$ cat src/rtl/cdc_hs_rx.sv
// cdc_hs_rx: destination side of a 4-phase req/ack handshake, presented as a valid/ready stream.
// Capture-to-valid is 1 cycle; ack is raised only after the downstream accepts. `CDC_HS_RX_TIMEOUT_EN adds a watchdog.
module cdc_hs_rx #(
  parameter int unsigned DATA_WIDTH     = 32,
  parameter int unsigned TIMEOUT_CYCLES = 1024
) (
  input  logic                  clk_i,
  input  logic                  rst_i,
  input  logic                  req_i,
  input  logic [DATA_WIDTH-1:0] dat_i,
  output logic                  ack_o,
  output logic                  valid_o,
  input  logic                  ready_i,
  output logic [DATA_WIDTH-1:0] dat_o,
  output logic                  busy_o
`ifdef CDC_HS_RX_TIMEOUT_EN
  ,
  output logic                  err_o,
  input  logic                  err_clr_i
`endif
);

  if (DATA_WIDTH < 1 || TIMEOUT_CYCLES < 2) begin : g_bad_param
    $error("cdc_hs_rx: DATA_WIDTH must be >= 1 and TIMEOUT_CYCLES >= 2");
  end

  typedef enum logic [1:0] {
    ST_RESYNC,
    ST_IDLE,
    ST_VALID,
    ST_ACK
  } state_t;

  state_t state;

  // RESYNC swallows a request that was still high when reset hit.
  always_ff @(posedge clk_i) begin
    if (rst_i) begin
      state   <= ST_RESYNC;
      ack_o   <= 1'b0;
      valid_o <= 1'b0;
      dat_o   <= '0;
    end else begin
      case (state)
        ST_RESYNC: begin
          if (!req_i) state <= ST_IDLE;
        end
        ST_IDLE: begin
          if (req_i) begin
            dat_o   <= dat_i;
            valid_o <= 1'b1;
            state   <= ST_VALID;
          end
        end
        ST_VALID: begin
          if (ready_i) begin
            valid_o <= 1'b0;
            ack_o   <= 1'b1;
            state   <= ST_ACK;
          end
        end
        ST_ACK: begin
          if (!req_i) begin
            ack_o <= 1'b0;
            state <= ST_IDLE;
          end
        end
        default: state <= ST_RESYNC;
      endcase
    end
  end

  assign busy_o = (state != ST_IDLE);

`ifdef CDC_HS_RX_TIMEOUT_EN
  localparam int unsigned CNT_W = $clog2(TIMEOUT_CYCLES + 1);
  localparam logic [CNT_W-1:0] CNT_MAX = CNT_W'(TIMEOUT_CYCLES);
  localparam logic [CNT_W-1:0] CNT_SET = CNT_W'(TIMEOUT_CYCLES - 1);

  logic [CNT_W-1:0] wdog_cnt;
  logic             state_chg;

  always_comb begin
    state_chg = 1'b0;
    case (state)
      ST_RESYNC: state_chg = !req_i;
      ST_IDLE:   state_chg = req_i;
      ST_VALID:  state_chg = ready_i;
      ST_ACK:    state_chg = !req_i;
      default:   state_chg = 1'b1;
    endcase
  end

  // Watchdog only flags a stalled handshake; it never aborts the FSM.
  always_ff @(posedge clk_i) begin
    if (rst_i) begin
      wdog_cnt <= '0;
      err_o    <= 1'b0;
    end else begin
      if (state_chg) begin
        wdog_cnt <= '0;
      end else if ((state == ST_VALID || state == ST_ACK) && wdog_cnt != CNT_MAX) begin
        wdog_cnt <= wdog_cnt + 1'b1;
      end
      if (wdog_cnt == CNT_SET) begin
        err_o <= 1'b1;
      end else if (err_clr_i) begin
        err_o <= 1'b0;
      end
    end
  end
`endif

endmodule

$ cat config.mk
export PLATFORM = ihp-sg13g2
export DESIGN_NAME = cdc_hs_rx
export DESIGN_NICKNAME = d
export VERILOG_FILES = /design/src/rtl/cdc_hs_rx.sv
export SDC_FILE = /design/constraint.sdc
export NUM_CORES = 1
export LEC_CHECK = 0
export BUFFER_PORTS_ARGS = -buffer_cell sg13g2_buf_2
export CAP_MARGIN = 10
export CORE_MARGIN = 22
export CORE_UTILIZATION = 51
export DETAILED_ROUTE_END_ITERATION = 10
export GPL_ROUTABILITY_DRIVEN = 0
export PLACE_DENSITY_LB_ADDON = 0.2
export RECOVER_POWER = 25
export SYNTH_ARGS = -nofsm -noshare
export SYNTH_HDL_FRONTEND = slang
export SYNTH_SLANG_ARGS = --single-unit
$ cat constraint.sdc
create_clock -name clk_i -period 1.6 [get_ports clk_i]
set_input_delay 0.16 -clock clk_i [delete_from_list [all_inputs] [get_ports clk_i]]
set_output_delay 0.16 -clock clk_i [all_outputs]
set_load 0.05 [all_outputs]
; After elaboration in Yosys (flattened, before gate mapping)
; Index checks and enable logic that the tools add are counted.
[word_totals]
register_bits = 36
out_inout_bits = 35
elab_cells = 30
[op_classes]
eq_ne = 8
muxes = 10
reduce_logical = 8
[ops]
columns = operator, count
row1 = 3-bit AND reduction, 3
row2 = "2-bit inequality test, second input constant", 4
row3 = 2-bit two-way mux, 3
row4 = 2-bit case mux with 3 select lines, 1
row5 = "2-bit == test, second input constant", 2
row6 = 1-bit two-way mux, 4
row7 = 1-bit case mux with 2 select lines, 2
row8 = 2-bit nonzero test, 2
row9 = "2-bit by 1-bit == test with 1-bit output, second input constant", 1
row10 = 2-bit zero test, 1
row11 = "2-bit by 1-bit inequality test with 1-bit output, second input constant", 1
row12 = 2-bit AND reduction, 1
row13 = 2-bit OR reduction, 1

; Depth between registers and ports, before layout
; Gate-level depths: netlist of run 1.
[depth]
word_depth = 4
depth_mapped = 5

; Least setup slack after synthesis of run 1
; No wires, ideal clock.
[synth_path]
path_type = reg2reg
from = reg state[1]
to = reg dat_o[11]
arrival_ns = 0.669
required_ns = 1.478
slack_ns = 0.809
stages_incl_launch_ff = 5
path_buffers = 2
period_less_slack_ns = 0.791
path_cell_list = dfrbpq_1 > nand3b_1 > buf_4 > buf_8 > mux2_1
[synth_between]
elab_chain_len = 2
[synth_rtl]
columns = element, line_no
row1 = start: declaration, 34  ; state_t state;
row2 = start signal: assignment, 39  ; state <= ST_RESYNC;
row3 = start signal: assignment, 46  ; if (!req_i) state <= ST_IDLE;
row4 = start signal: assignment, 52  ; state <= ST_VALID;
row5 = 2-bit by 1-bit == test with 1-bit output, 44  ; case (state)
row6 = 2-bit AND reduction (no line), -
row7 = end signal: assignment, 50  ; dat_o <= dat_i;
row8 = end: declaration, 14  ; output logic [DATA_WIDTH-1:0] dat_o,
; Every way passes these cells.
; A chain may end at the register's enable or synchronous reset.

; Worst setup path after layout of run 1
[layout_path]
from = reg state[1]
to = reg dat_o[23]
; The elaborated chain is that of the path after synthesis.

==> results.sh, run 1 <==
export IMPL_yosysWarningCount=1
export IMPL_outcome="finished clean"
export IMPL_layout_common_cells="64 x nor2b_1, 59 x buf_2, 36 x dfrbpq_1, 36 x tiehi"
export IMPL_drtAntennaViolNets=0
export IMPL_ys_ff_latch=36
export IMPL_power_frac_comb_pct=11.9
export IMPL_rsz0062_at_grt="false"
export IMPL_wl_per_cell_um=21.50
export IMPL_wl_metal2_mm=3.711
export IMPL_cts_inserted_buffers=9
export IMPL_antenna_found_initial=0
export IMPL_worst_slack_ns=0.5939
export IMPL_clk_pin_slew_ns=0.04
export IMPL_cp_slowest_stage_delay_ns=0.32
export IMPL_tritoncts="done"
export IMPL_drv_slew=0
export IMPL_finClkSkew_ns=0.003339
export IMPL_crit_path_end_kind="register"
export IMPL_clkPwrFrac_pct=21.8
export IMPL_start_util_pct=51.64
export IMPL_overflow=0
export IMPL_switching_share_pct=17.58
export IMPL_hpwlAfterDp_mm=5.220
export IMPL_crit_type="reg -> reg"
export IMPL_hold_viol_final=0
export IMPL_grt_pass1_vias=1495
export IMPL_holdWs_ns=0.1482
export IMPL_routed_wl_mm=6.213
export IMPL_die_w_um=124.3
export IMPL_dieArea_mm2=0.01544
export IMPL_antenna_diode_count=0
export IMPL_drv_fanout=0
export IMPL_peakVddDrop_v=0.01455
export IMPL_powerDensity_mw_per_mm2=447.3
export IMPL_synth_cells=163
export IMPL_sequentialPowerShare_pct=66.3
export IMPL_final_common_cell="nor2b_1"
export IMPL_setup_tns_ns=0
export IMPL_nets=323
export IMPL_syn_avg_cell_area_um2=20.16
export IMPL_net_switching_power_mw=0.3370
export IMPL_drc=0
export IMPL_min_period_over_period_pct=62.88
export IMPL_hp_class="in -> reg"
export IMPL_hp_start="req_i"
export IMPL_yosysSeqAreaShare_pct=53.67
export IMPL_fp_dieH_um=124.3
export IMPL_dr_total_vias=1307
export IMPL_leakage_nw=150.5
export IMPL_clk_path_buf_depth=2
export IMPL_grt_max_degree=9
export IMPL_post_place_ws_ns=0.5127
export IMPL_cts_hold_buf=0
export IMPL_critPathLaunch="state[1]"
export IMPL_cp_max_fo=8
export IMPL_portBuffers=70
export IMPL_r2r_start="state[1]"
export IMPL_worstPathCellList="nand3b_1 > buf_2 > mux2_1"
export IMPL_core_mm2=0.006363
export IMPL_cp_start_kind="register"
export IMPL_tightest_slew_ns=0.3490
export IMPL_drv_cap=0
export IMPL_row_count=21
export IMPL_tap_cells=0
export IMPL_finalSetupViolCount=0
export IMPL_syn2layout_area_growth_pct=30.37
export IMPL_grt_pass1_wl_mm=9.669
export IMPL_clock_latency_ns=0.22
export IMPL_ys_types=17
export IMPL_min_period_ns=1.006
export IMPL_drt_iter0_markers=32
export IMPL_worstPathArrival_ns=1.11
export IMPL_cts_sinks=36
export IMPL_fmax_mhz=994.0
export IMPL_critPathSlowestCell="nand3b_1"
export IMPL_firstDrtPassIters=4
export IMPL_drive_gt1_share_pct=23.53
export IMPL_syn_area_mm2=0.003286
export IMPL_ctsHtreeMaxLevel=3
export IMPL_required_ns=1.70
export IMPL_intPower_mw=1.579
export IMPL_wl_metal3_mm=2.496
export IMPL_wl_metal4_um=5
export IMPL_via_per_inst=4.522
export IMPL_cts_setup_buffers=0
export IMPL_grt_usage_pct=5.885
export IMPL_cts_resized=0
export IMPL_slew_headroom_pct=86.08
export IMPL_io_pins=71
export IMPL_root_buffer="buf_4"
[synthesized netlist by cell type]
cell | instances | area share, %
dfrbpq_1 | 36 | 54
nor2b_1 | 64 | 18
buf_1 | 3 | 0.66
and4_1 | 2 | 0.88
a21o_1 | 2 | 0.77
buf_4 | 1 | 0.44
o21ai_1 | 1 | 0.28
inv_1 | 1 | 0.17
buf_2 | 5 | 1.4
or2_1 | 1 | 0.28
buf_8 | 4 | 2.9
tiehi | 1 | 0.22
a21oi_1 | 2 | 0.55
nand2_1 | 1 | 0.22
mux2_1 | 32 | 18
nand3b_1 | 3 | 1.2
nand2b_1 | 4 | 1.1
[power by group through the flow]
stage          registers, mW  clock network, mW  logic (mW)
6_report                1.27              0.417       0.229
4_1_cts                 1.27              0.429       0.233
5_1_grt                 1.27              0.463       0.247
2_1_floorplan           1.34                  0       0.118
3_3_place_gp            1.28                  0       0.230
3_5_place_dp            1.29                  0       0.232
[state kept, by name, indices dropped and copies added (netlist names)]
signal	cells
state	2
ack_o	1
valid_o	1
dat_o	32
[worst max-delay path, delay by kind of cell (launching register included)]
| family | cells | cell delay (ns) |
|---|---|---|
| AND/OR/NAND/NOR | 1 | 0.32 |
| buffers and inverters | 1 | 0.23 |
| flip-flops | 1 | 0.18 |
| multiplexers | 1 | 0.16 |
[final cells by class]
cell class	count	area (µm²)
Sequential cell	36	1764
Tie cell	36	261.3
Fill cell	335	2079
Inverter	1	5.443
Clock inverter	4	21.77
Multi-Input combinational cell	112	1334
Timing Repair Buffer	91	767.5
Clock buffer	9	130.6
[cells by family after synthesis]
logic type	synth area share (%)
compound gates	1.601
flops	53.67
other cells	0.2209
mux	17.67
simple gates	21.31
buf+inv	5.522
[through the flow]
step / util, % / power (mW) / instances / instance area [µm²]
6_report: 67.32 / 1.916 / 289 / 4284
3_3_place_gp: 65.33 / 1.515 / 276 / 4157
3_5_place_dp: 65.33 / 1.518 / 276 / 4157
2_1_floorplan: - / 1.453 / 198 / 3540
4_1_cts: 67.72 / 1.934 / 289 / 4309
5_1_grt: 67.32 / 1.982 / 289 / 4284
[layer usage]
| metal | track usage (%) | share of wire [%] | vias to the layer above |
|---|---|---|---|
| Metal1 | - | - | 772 |
| Metal2 | 15.92 | 60 | 533 |
| Metal3 | 8.566 | 40 | 2 |
| Metal4 | 0 | 0.080 | 0 |
| Metal5 | 0 | 0 | - |
[final timing paths]
kind                             endpoint  slack (ns)  depth (start not counted)
worst min register to register    valid_o        0.38                          2
worst min-delay path             state[1]        0.15                          3
worst max-delay path            dat_o[23]        0.59                          3
worst max register to register  dat_o[23]        0.59                          3
Note: power is estimated with default switching activity, not from simulation.
==> run 2: changes to the inputs <==
==> constraint.sdc (replaced) <==
create_clock -name clk_i -period 1 [get_ports clk_i]
set_input_delay 0.1 -clock clk_i [delete_from_list [all_inputs] [get_ports clk_i]]
set_output_delay 0.1 -clock clk_i [all_outputs]
set_load 0.05 [all_outputs]
==> run 2 against run 1 <==
  * First-iteration DRC count increased by 66%
  * Critical path depth up 1
  * Design area up 0.47%
  * Core utilization rose by 0.31 points
  * Total power increased by 61%
  * Count of clock-buffer cells in the layout unchanged
  * Critical path type unchanged
  * Critical endpoint is now dat_o[8]
==> results.sh, run 2 (synthesis results as in run 1) <==
export IMPL_outcome="finished clean"
export IMPL_fillers=343
export IMPL_cts_inserted_buffers=9
export IMPL_sequentialPowerShare_pct=66.0
export IMPL_min_period_over_period_pct=88.90
export IMPL_cts_resized=0
export IMPL_required_ns=1.09
export IMPL_start_util_pct=51.64
export IMPL_power_frac_comb_pct=12.1
export IMPL_worstPathCellList="nand3b_1 > buf_2 > buf_1 > mux2_1"
export IMPL_clk_path_buf_depth=2
export IMPL_cts_sinks=36
export IMPL_crit_type="reg -> reg"
export IMPL_routed_wl_mm=6.543
export IMPL_firstDrtPassIters=4
export IMPL_drc=0
export IMPL_drtAntennaViolNets=0
export IMPL_cp_slowest_stage_delay_ns=0.20
export IMPL_syn2layout_area_growth_pct=30.98
export IMPL_min_period_ns=0.8890
export IMPL_root_buffer="buf_4"
export IMPL_wl_per_cell_um=22.56
export IMPL_cts_setup_buffers=0
export IMPL_grt_pass1_wl_mm=10.04
export IMPL_tap_cells=0
export IMPL_leakage_nw=146.6
export IMPL_cp_max_fo=6
export IMPL_dr_total_vias=1354
export IMPL_grt_max_degree=9
export IMPL_overflow=0
export IMPL_intPower_mw=2.530
export IMPL_switching_share_pct=17.86
export IMPL_clkPwrFrac_pct=21.9
export IMPL_row_count=21
export IMPL_multi_input_comb_area_mm2=0.001334
export IMPL_layout_common_cells="64 x nor2b_1, 57 x buf_2, 36 x dfrbpq_1, 36 x tiehi, 34 x buf_1"
export IMPL_cp_start_kind="register"
export IMPL_finClkSkew_ns=0.004870
export IMPL_largest_reg_flops=32
export IMPL_net_switching_power_mw=0.5502
export IMPL_grt_pass1_vias=1476
export IMPL_antenna_found_initial=0
export IMPL_clock_latency_ns=0.21
export IMPL_drt_iter0_markers=53
export IMPL_final_seq_area_mm2=0.001764
export IMPL_fmax_mhz=1125
export IMPL_crit_path_end_kind="register"
export IMPL_nets=324
export IMPL_holdWs_ns=0.1075
export IMPL_drv_slew=0
export IMPL_die_w_um=124.3
export IMPL_final_common_cell="nor2b_1"
export IMPL_top_register="dat_o"
export IMPL_antenna_diode_count=0
export IMPL_dieArea_mm2=0.01544
export IMPL_slew_headroom_pct=90.67
export IMPL_total_power_mw=3.080
export IMPL_reg_top3="dat_o: 32 flops, state: 2 flops"
export IMPL_cts_hold_buf=0
export IMPL_tritoncts="done"
export IMPL_setup_tns_ns=0
export IMPL_clk_pin_slew_ns=0.04
export IMPL_tightest_slew_ns=0.2339
export IMPL_fp_dieH_um=124.3
export IMPL_drv_cap=0
export IMPL_finalSetupViolCount=0
export IMPL_powerDensity_mw_per_mm2=715.7
export IMPL_ctsHtreeMaxLevel=3
export IMPL_via_per_inst=4.669
export IMPL_drv_fanout=0
export IMPL_io_pins=71
export IMPL_portBuffers=70
export IMPL_grt_usage_pct=6.062
export IMPL_drive_gt1_share_pct=23.10
export IMPL_hpwlAfterDp_mm=5.487
export IMPL_core_mm2=0.006363
export IMPL_rsz0062_at_grt="false"
export IMPL_critPathSlowestCell="dfrbpq_1"
export IMPL_peakVddDrop_v=0.005303
export IMPL_hold_viol_final=0
export IMPL_worstPathArrival_ns=0.98
export IMPL_hp_class="in -> reg"
[run 2: cell types whose count changed in the layout (fill, tap and decap cells not counted)]
cell and delta:
buf_8 +1, buf_1 +2, buf_2 -2
[run 2: area by class of cell]
| cell class | instances | share of cell area, % |
|---|---|---|
| clock buffers | 9 | 3.035 |
| flip-flops and latches | 36 | 40.98 |
| inverters | 1 | 0.1265 |
| repair buffers | 92 | 18.30 |
| clock inverters | 4 | 0.5059 |
| multi-input cells | 112 | 30.99 |
| tie cells | 36 | 6.071 |
[run 2: final timing paths]
check / from / to / slack (ns) / depth (start not counted)
setup / recovery: state[0] / dat_o[8] / 0.11 / 4
hold / removal: req_i / state[1] / 0.11 / 3
setup reg to reg: state[0] / dat_o[8] / 0.11 / 4
hold reg to reg: valid_o / valid_o / 0.38 / 2
[run 2: per-stage QoR]
stage | instances | utilization [%] | instance area [µm²] | setup slack (ns)
6_report | 290 | 67.64 | 4304 | 0.1110
5_1_grt | 290 | 67.64 | 4304 | 0.03710
4_1_cts | 290 | 68.12 | 4335 | 0.1002
3_5_place_dp | 277 | 65.73 | 4182 | 0.1218
3_3_place_gp | 277 | 65.73 | 4182 | 0.1504
2_1_floorplan | 198 | - | 3540 | 0.2095
[run 2: power by group through the flow]
stage	clock network [mW]	registers, mW	logic, mW
after floorplan	0	2.14	0.189
after global placement	0	2.05	0.372
after detailed placement	0	2.06	0.378
after CTS	0.698	2.03	0.379
after global routing	0.753	2.03	0.401
final	0.674	2.03	0.373
[run 2: routing by layer]
layer | wire length, µm | share of wire (%) | vias to the layer above | track usage [%]
Metal5 | 0 | 0 | - | 0
Metal4 | 75 | 1.1 | 0 | 0
Metal1 | - | - | 772 | -
Metal3 | 2412 | 37 | 16 | 8.223
Metal2 | 4055 | 62 | 566 | 17.20
[run 2: worst max-delay path, delay by kind of cell, from the launching register on]
kind	cells	cell delay, ns
buffers and inverters	2	0.29
flip-flops	1	0.20
multiplexers	1	0.17
AND/OR/NAND/NOR	1	0.11
==> run 3: changes to the inputs <==
==> constraint.sdc (replaced) <==
create_clock -name clk_i -period 1 [get_ports clk_i]
set_input_delay 0.2 -clock clk_i [delete_from_list [all_inputs] [get_ports clk_i]]
set_output_delay 0.2 -clock clk_i [all_outputs]
set_load 0.05 [all_outputs]
==> run 3 against run 2 <==
  * First-iteration DRC count down 17%
  * Total power increased by 0.14%
  * Routed wire length down 7.6%
  * Critical path depth did not move
  * Sequential cell count stayed put
  * Sequential share of layout area decreased by 0.66 points
  * Core utilization increased by 1.1 points
  * Cell count increased by 0.34%
  * Count of clock-buffer cells in the layout is the same
  * Critical endpoint is now dat_o[24]
==> results.sh, run 3 (synthesis results as in run 1) <==
export IMPL_drv_cap=0
export IMPL_tightest_slew_ns=0.2287
export IMPL_hp_class="in -> reg"
export IMPL_dr_total_vias=1310
export IMPL_rrSetupSlack_ns=0.07
export IMPL_grt_pass1_wl_mm=9.273
export IMPL_fmax_mhz=1074
export IMPL_worstPathArrival_ns=1.04
export IMPL_cp_start_kind="register"
export IMPL_clock_latency_ns=0.22
export IMPL_drc=0
export IMPL_wl_metal4_um=38
export IMPL_reg_top3="dat_o: 32 flops, state: 2 flops"
export IMPL_start_util_pct=51.64
export IMPL_ctsHtreeMaxLevel=3
export IMPL_r2r_start="state[1]"
export IMPL_drv_slew=0
export IMPL_crit_type="reg -> reg"
export IMPL_cts_setup_buffers=0
export IMPL_firstDrtPassIters=4
export IMPL_antenna_diode_count=0
export IMPL_hpwlAfterDp_mm=4.977
export IMPL_wl_per_cell_um=20.77
export IMPL_grt_usage_pct=5.694
export IMPL_rr_worst_depth=4
export IMPL_via_per_inst=4.502
export IMPL_top_register="dat_o"
export IMPL_tap_cells=0
export IMPL_powerDensity_mw_per_mm2=705.1
export IMPL_drive_gt1_share_pct=29.21
export IMPL_clk_path_buf_depth=2
export IMPL_antenna_found_initial=0
export IMPL_rsz0062_at_grt="false"
export IMPL_root_buffer="buf_4"
export IMPL_hp_start="req_i"
export IMPL_worstHoldPathCells=3
export IMPL_holdWs_ns=0.2037
export IMPL_row_count=21
export IMPL_finalSetupViolCount=0
export IMPL_largest_reg_flops=32
export IMPL_syn2layout_area_growth_pct=33.13
export IMPL_die_w_um=124.3
export IMPL_crit_path_end_kind="register"
export IMPL_hold_viol_final=0
export IMPL_peakVddDrop_v=0.003786
export IMPL_wl_metal2_mm=3.429
export IMPL_post_route_util_pct=68.75
export IMPL_drtAntennaViolNets=0
export IMPL_core_mm2=0.006363
export IMPL_cp_max_fo=8
export IMPL_timing_rr_end="dat_o[24]"
export IMPL_leakage_nw=148.0
export IMPL_final_common_cell="buf_2"
export IMPL_clk_pin_slew_ns=0.04
export IMPL_outcome="finished clean"
export IMPL_drv_fanout=0
export IMPL_tritoncts="done"
export IMPL_portBuffers=70
export IMPL_worst_slack_ns=0.06897
export IMPL_grt_pass1_vias=1433
export IMPL_cts_hold_buf=0
export IMPL_overflow=0
export IMPL_wl_metal3_mm=2.577
export IMPL_grt_max_degree=9
export IMPL_finish_instance_area_mm2=0.004375
export IMPL_cp_slowest_stage_delay_ns=0.19
export IMPL_finClkSkew_ns=0.002913
export IMPL_fp_dieH_um=124.3
export IMPL_drt_iter0_markers=44
export IMPL_min_period_ns=0.9310
export IMPL_cts_sinks=36
export IMPL_placed_area_mm2=0.004222
export IMPL_required_ns=1.11
export IMPL_path_buf_inv=2
export IMPL_cts_inserted_buffers=9
export IMPL_io_pins=71
export IMPL_nets=325
export IMPL_post_place_ws_ns=0.05392
export IMPL_min_period_over_period_pct=93.10
export IMPL_setup_tns_ns=0
export IMPL_worstPathCellList="nand3b_1 > buf_1 > buf_4 > mux2_1"
export IMPL_min_to="state[1]"
export IMPL_routed_wl_mm=6.045
export IMPL_layout_common_cells="71 x buf_2, 64 x nor2b_1, 36 x dfrbpq_1, 36 x tiehi, 32 x mux2_1"
export IMPL_dieArea_mm2=0.01544
export IMPL_cp_top_family="buffers and inverters"
export IMPL_slew_headroom_pct=90.88
export IMPL_critPathSlowestCell="buf_4"
==> run 3: power breakdown <==
group / switching [mW] / internal, mW
registers: 0.0159 / 2.02
logic: 0.197 / 0.185
clock network: 0.328 / 0.341
==> run 3: worst max path at each step <==
stage                      endpoint  cells past startpoint     start  slack, ns
after global routing         busy_o                      3  state[1]       0.02
after global placement    dat_o[22]                      5     req_i       0.07
after detailed placement  dat_o[22]                      5     req_i       0.05
final                     dat_o[24]                      4  state[1]       0.07
after floorplan           dat_o[11]                      4  state[1]       0.21
after CTS                    busy_o                      3  state[1]      0.005
==> run 3: tightest hold or removal path, cell delays in order <==
cell	delay, ns
buf_2	0.07
nand2_1	0.04
a21oi_1	0.07
==> run 3: layout make-up <==
class / instances / area (µm²)
Clock buffer: 9 / 130.6
Clock inverter: 4 / 21.77
Fill cell: 322 / 1989
Inverter: 1 / 5.443
Multi-Input combinational cell: 112 / 1334
Sequential cell: 36 / 1764
Tie cell: 36 / 261.3
Timing Repair Buffer: 93 / 858.2
==> run 3: metrics by stage <==
stage,power [mW],instances
floorplan,2.325,198
global placement,2.434,278
detailed placement,2.439,278
CTS,3.115,291
global route,3.192,291
finish,3.084,291
==> run 3: timing repair <==
action,CTS,global route
endpoints found under the hold margin,0,0
resized for setup,1,2
setup endpoints to repair,1,1
==> run 3: metal layers <==
metal	GRT usage (%)	vias to the layer above	part of all wire [%]
Metal1	-	774	-
Metal2	15.09	532	57
Metal3	8.520	4	43
Metal4	0	0	0.63
Metal5	0	-	0
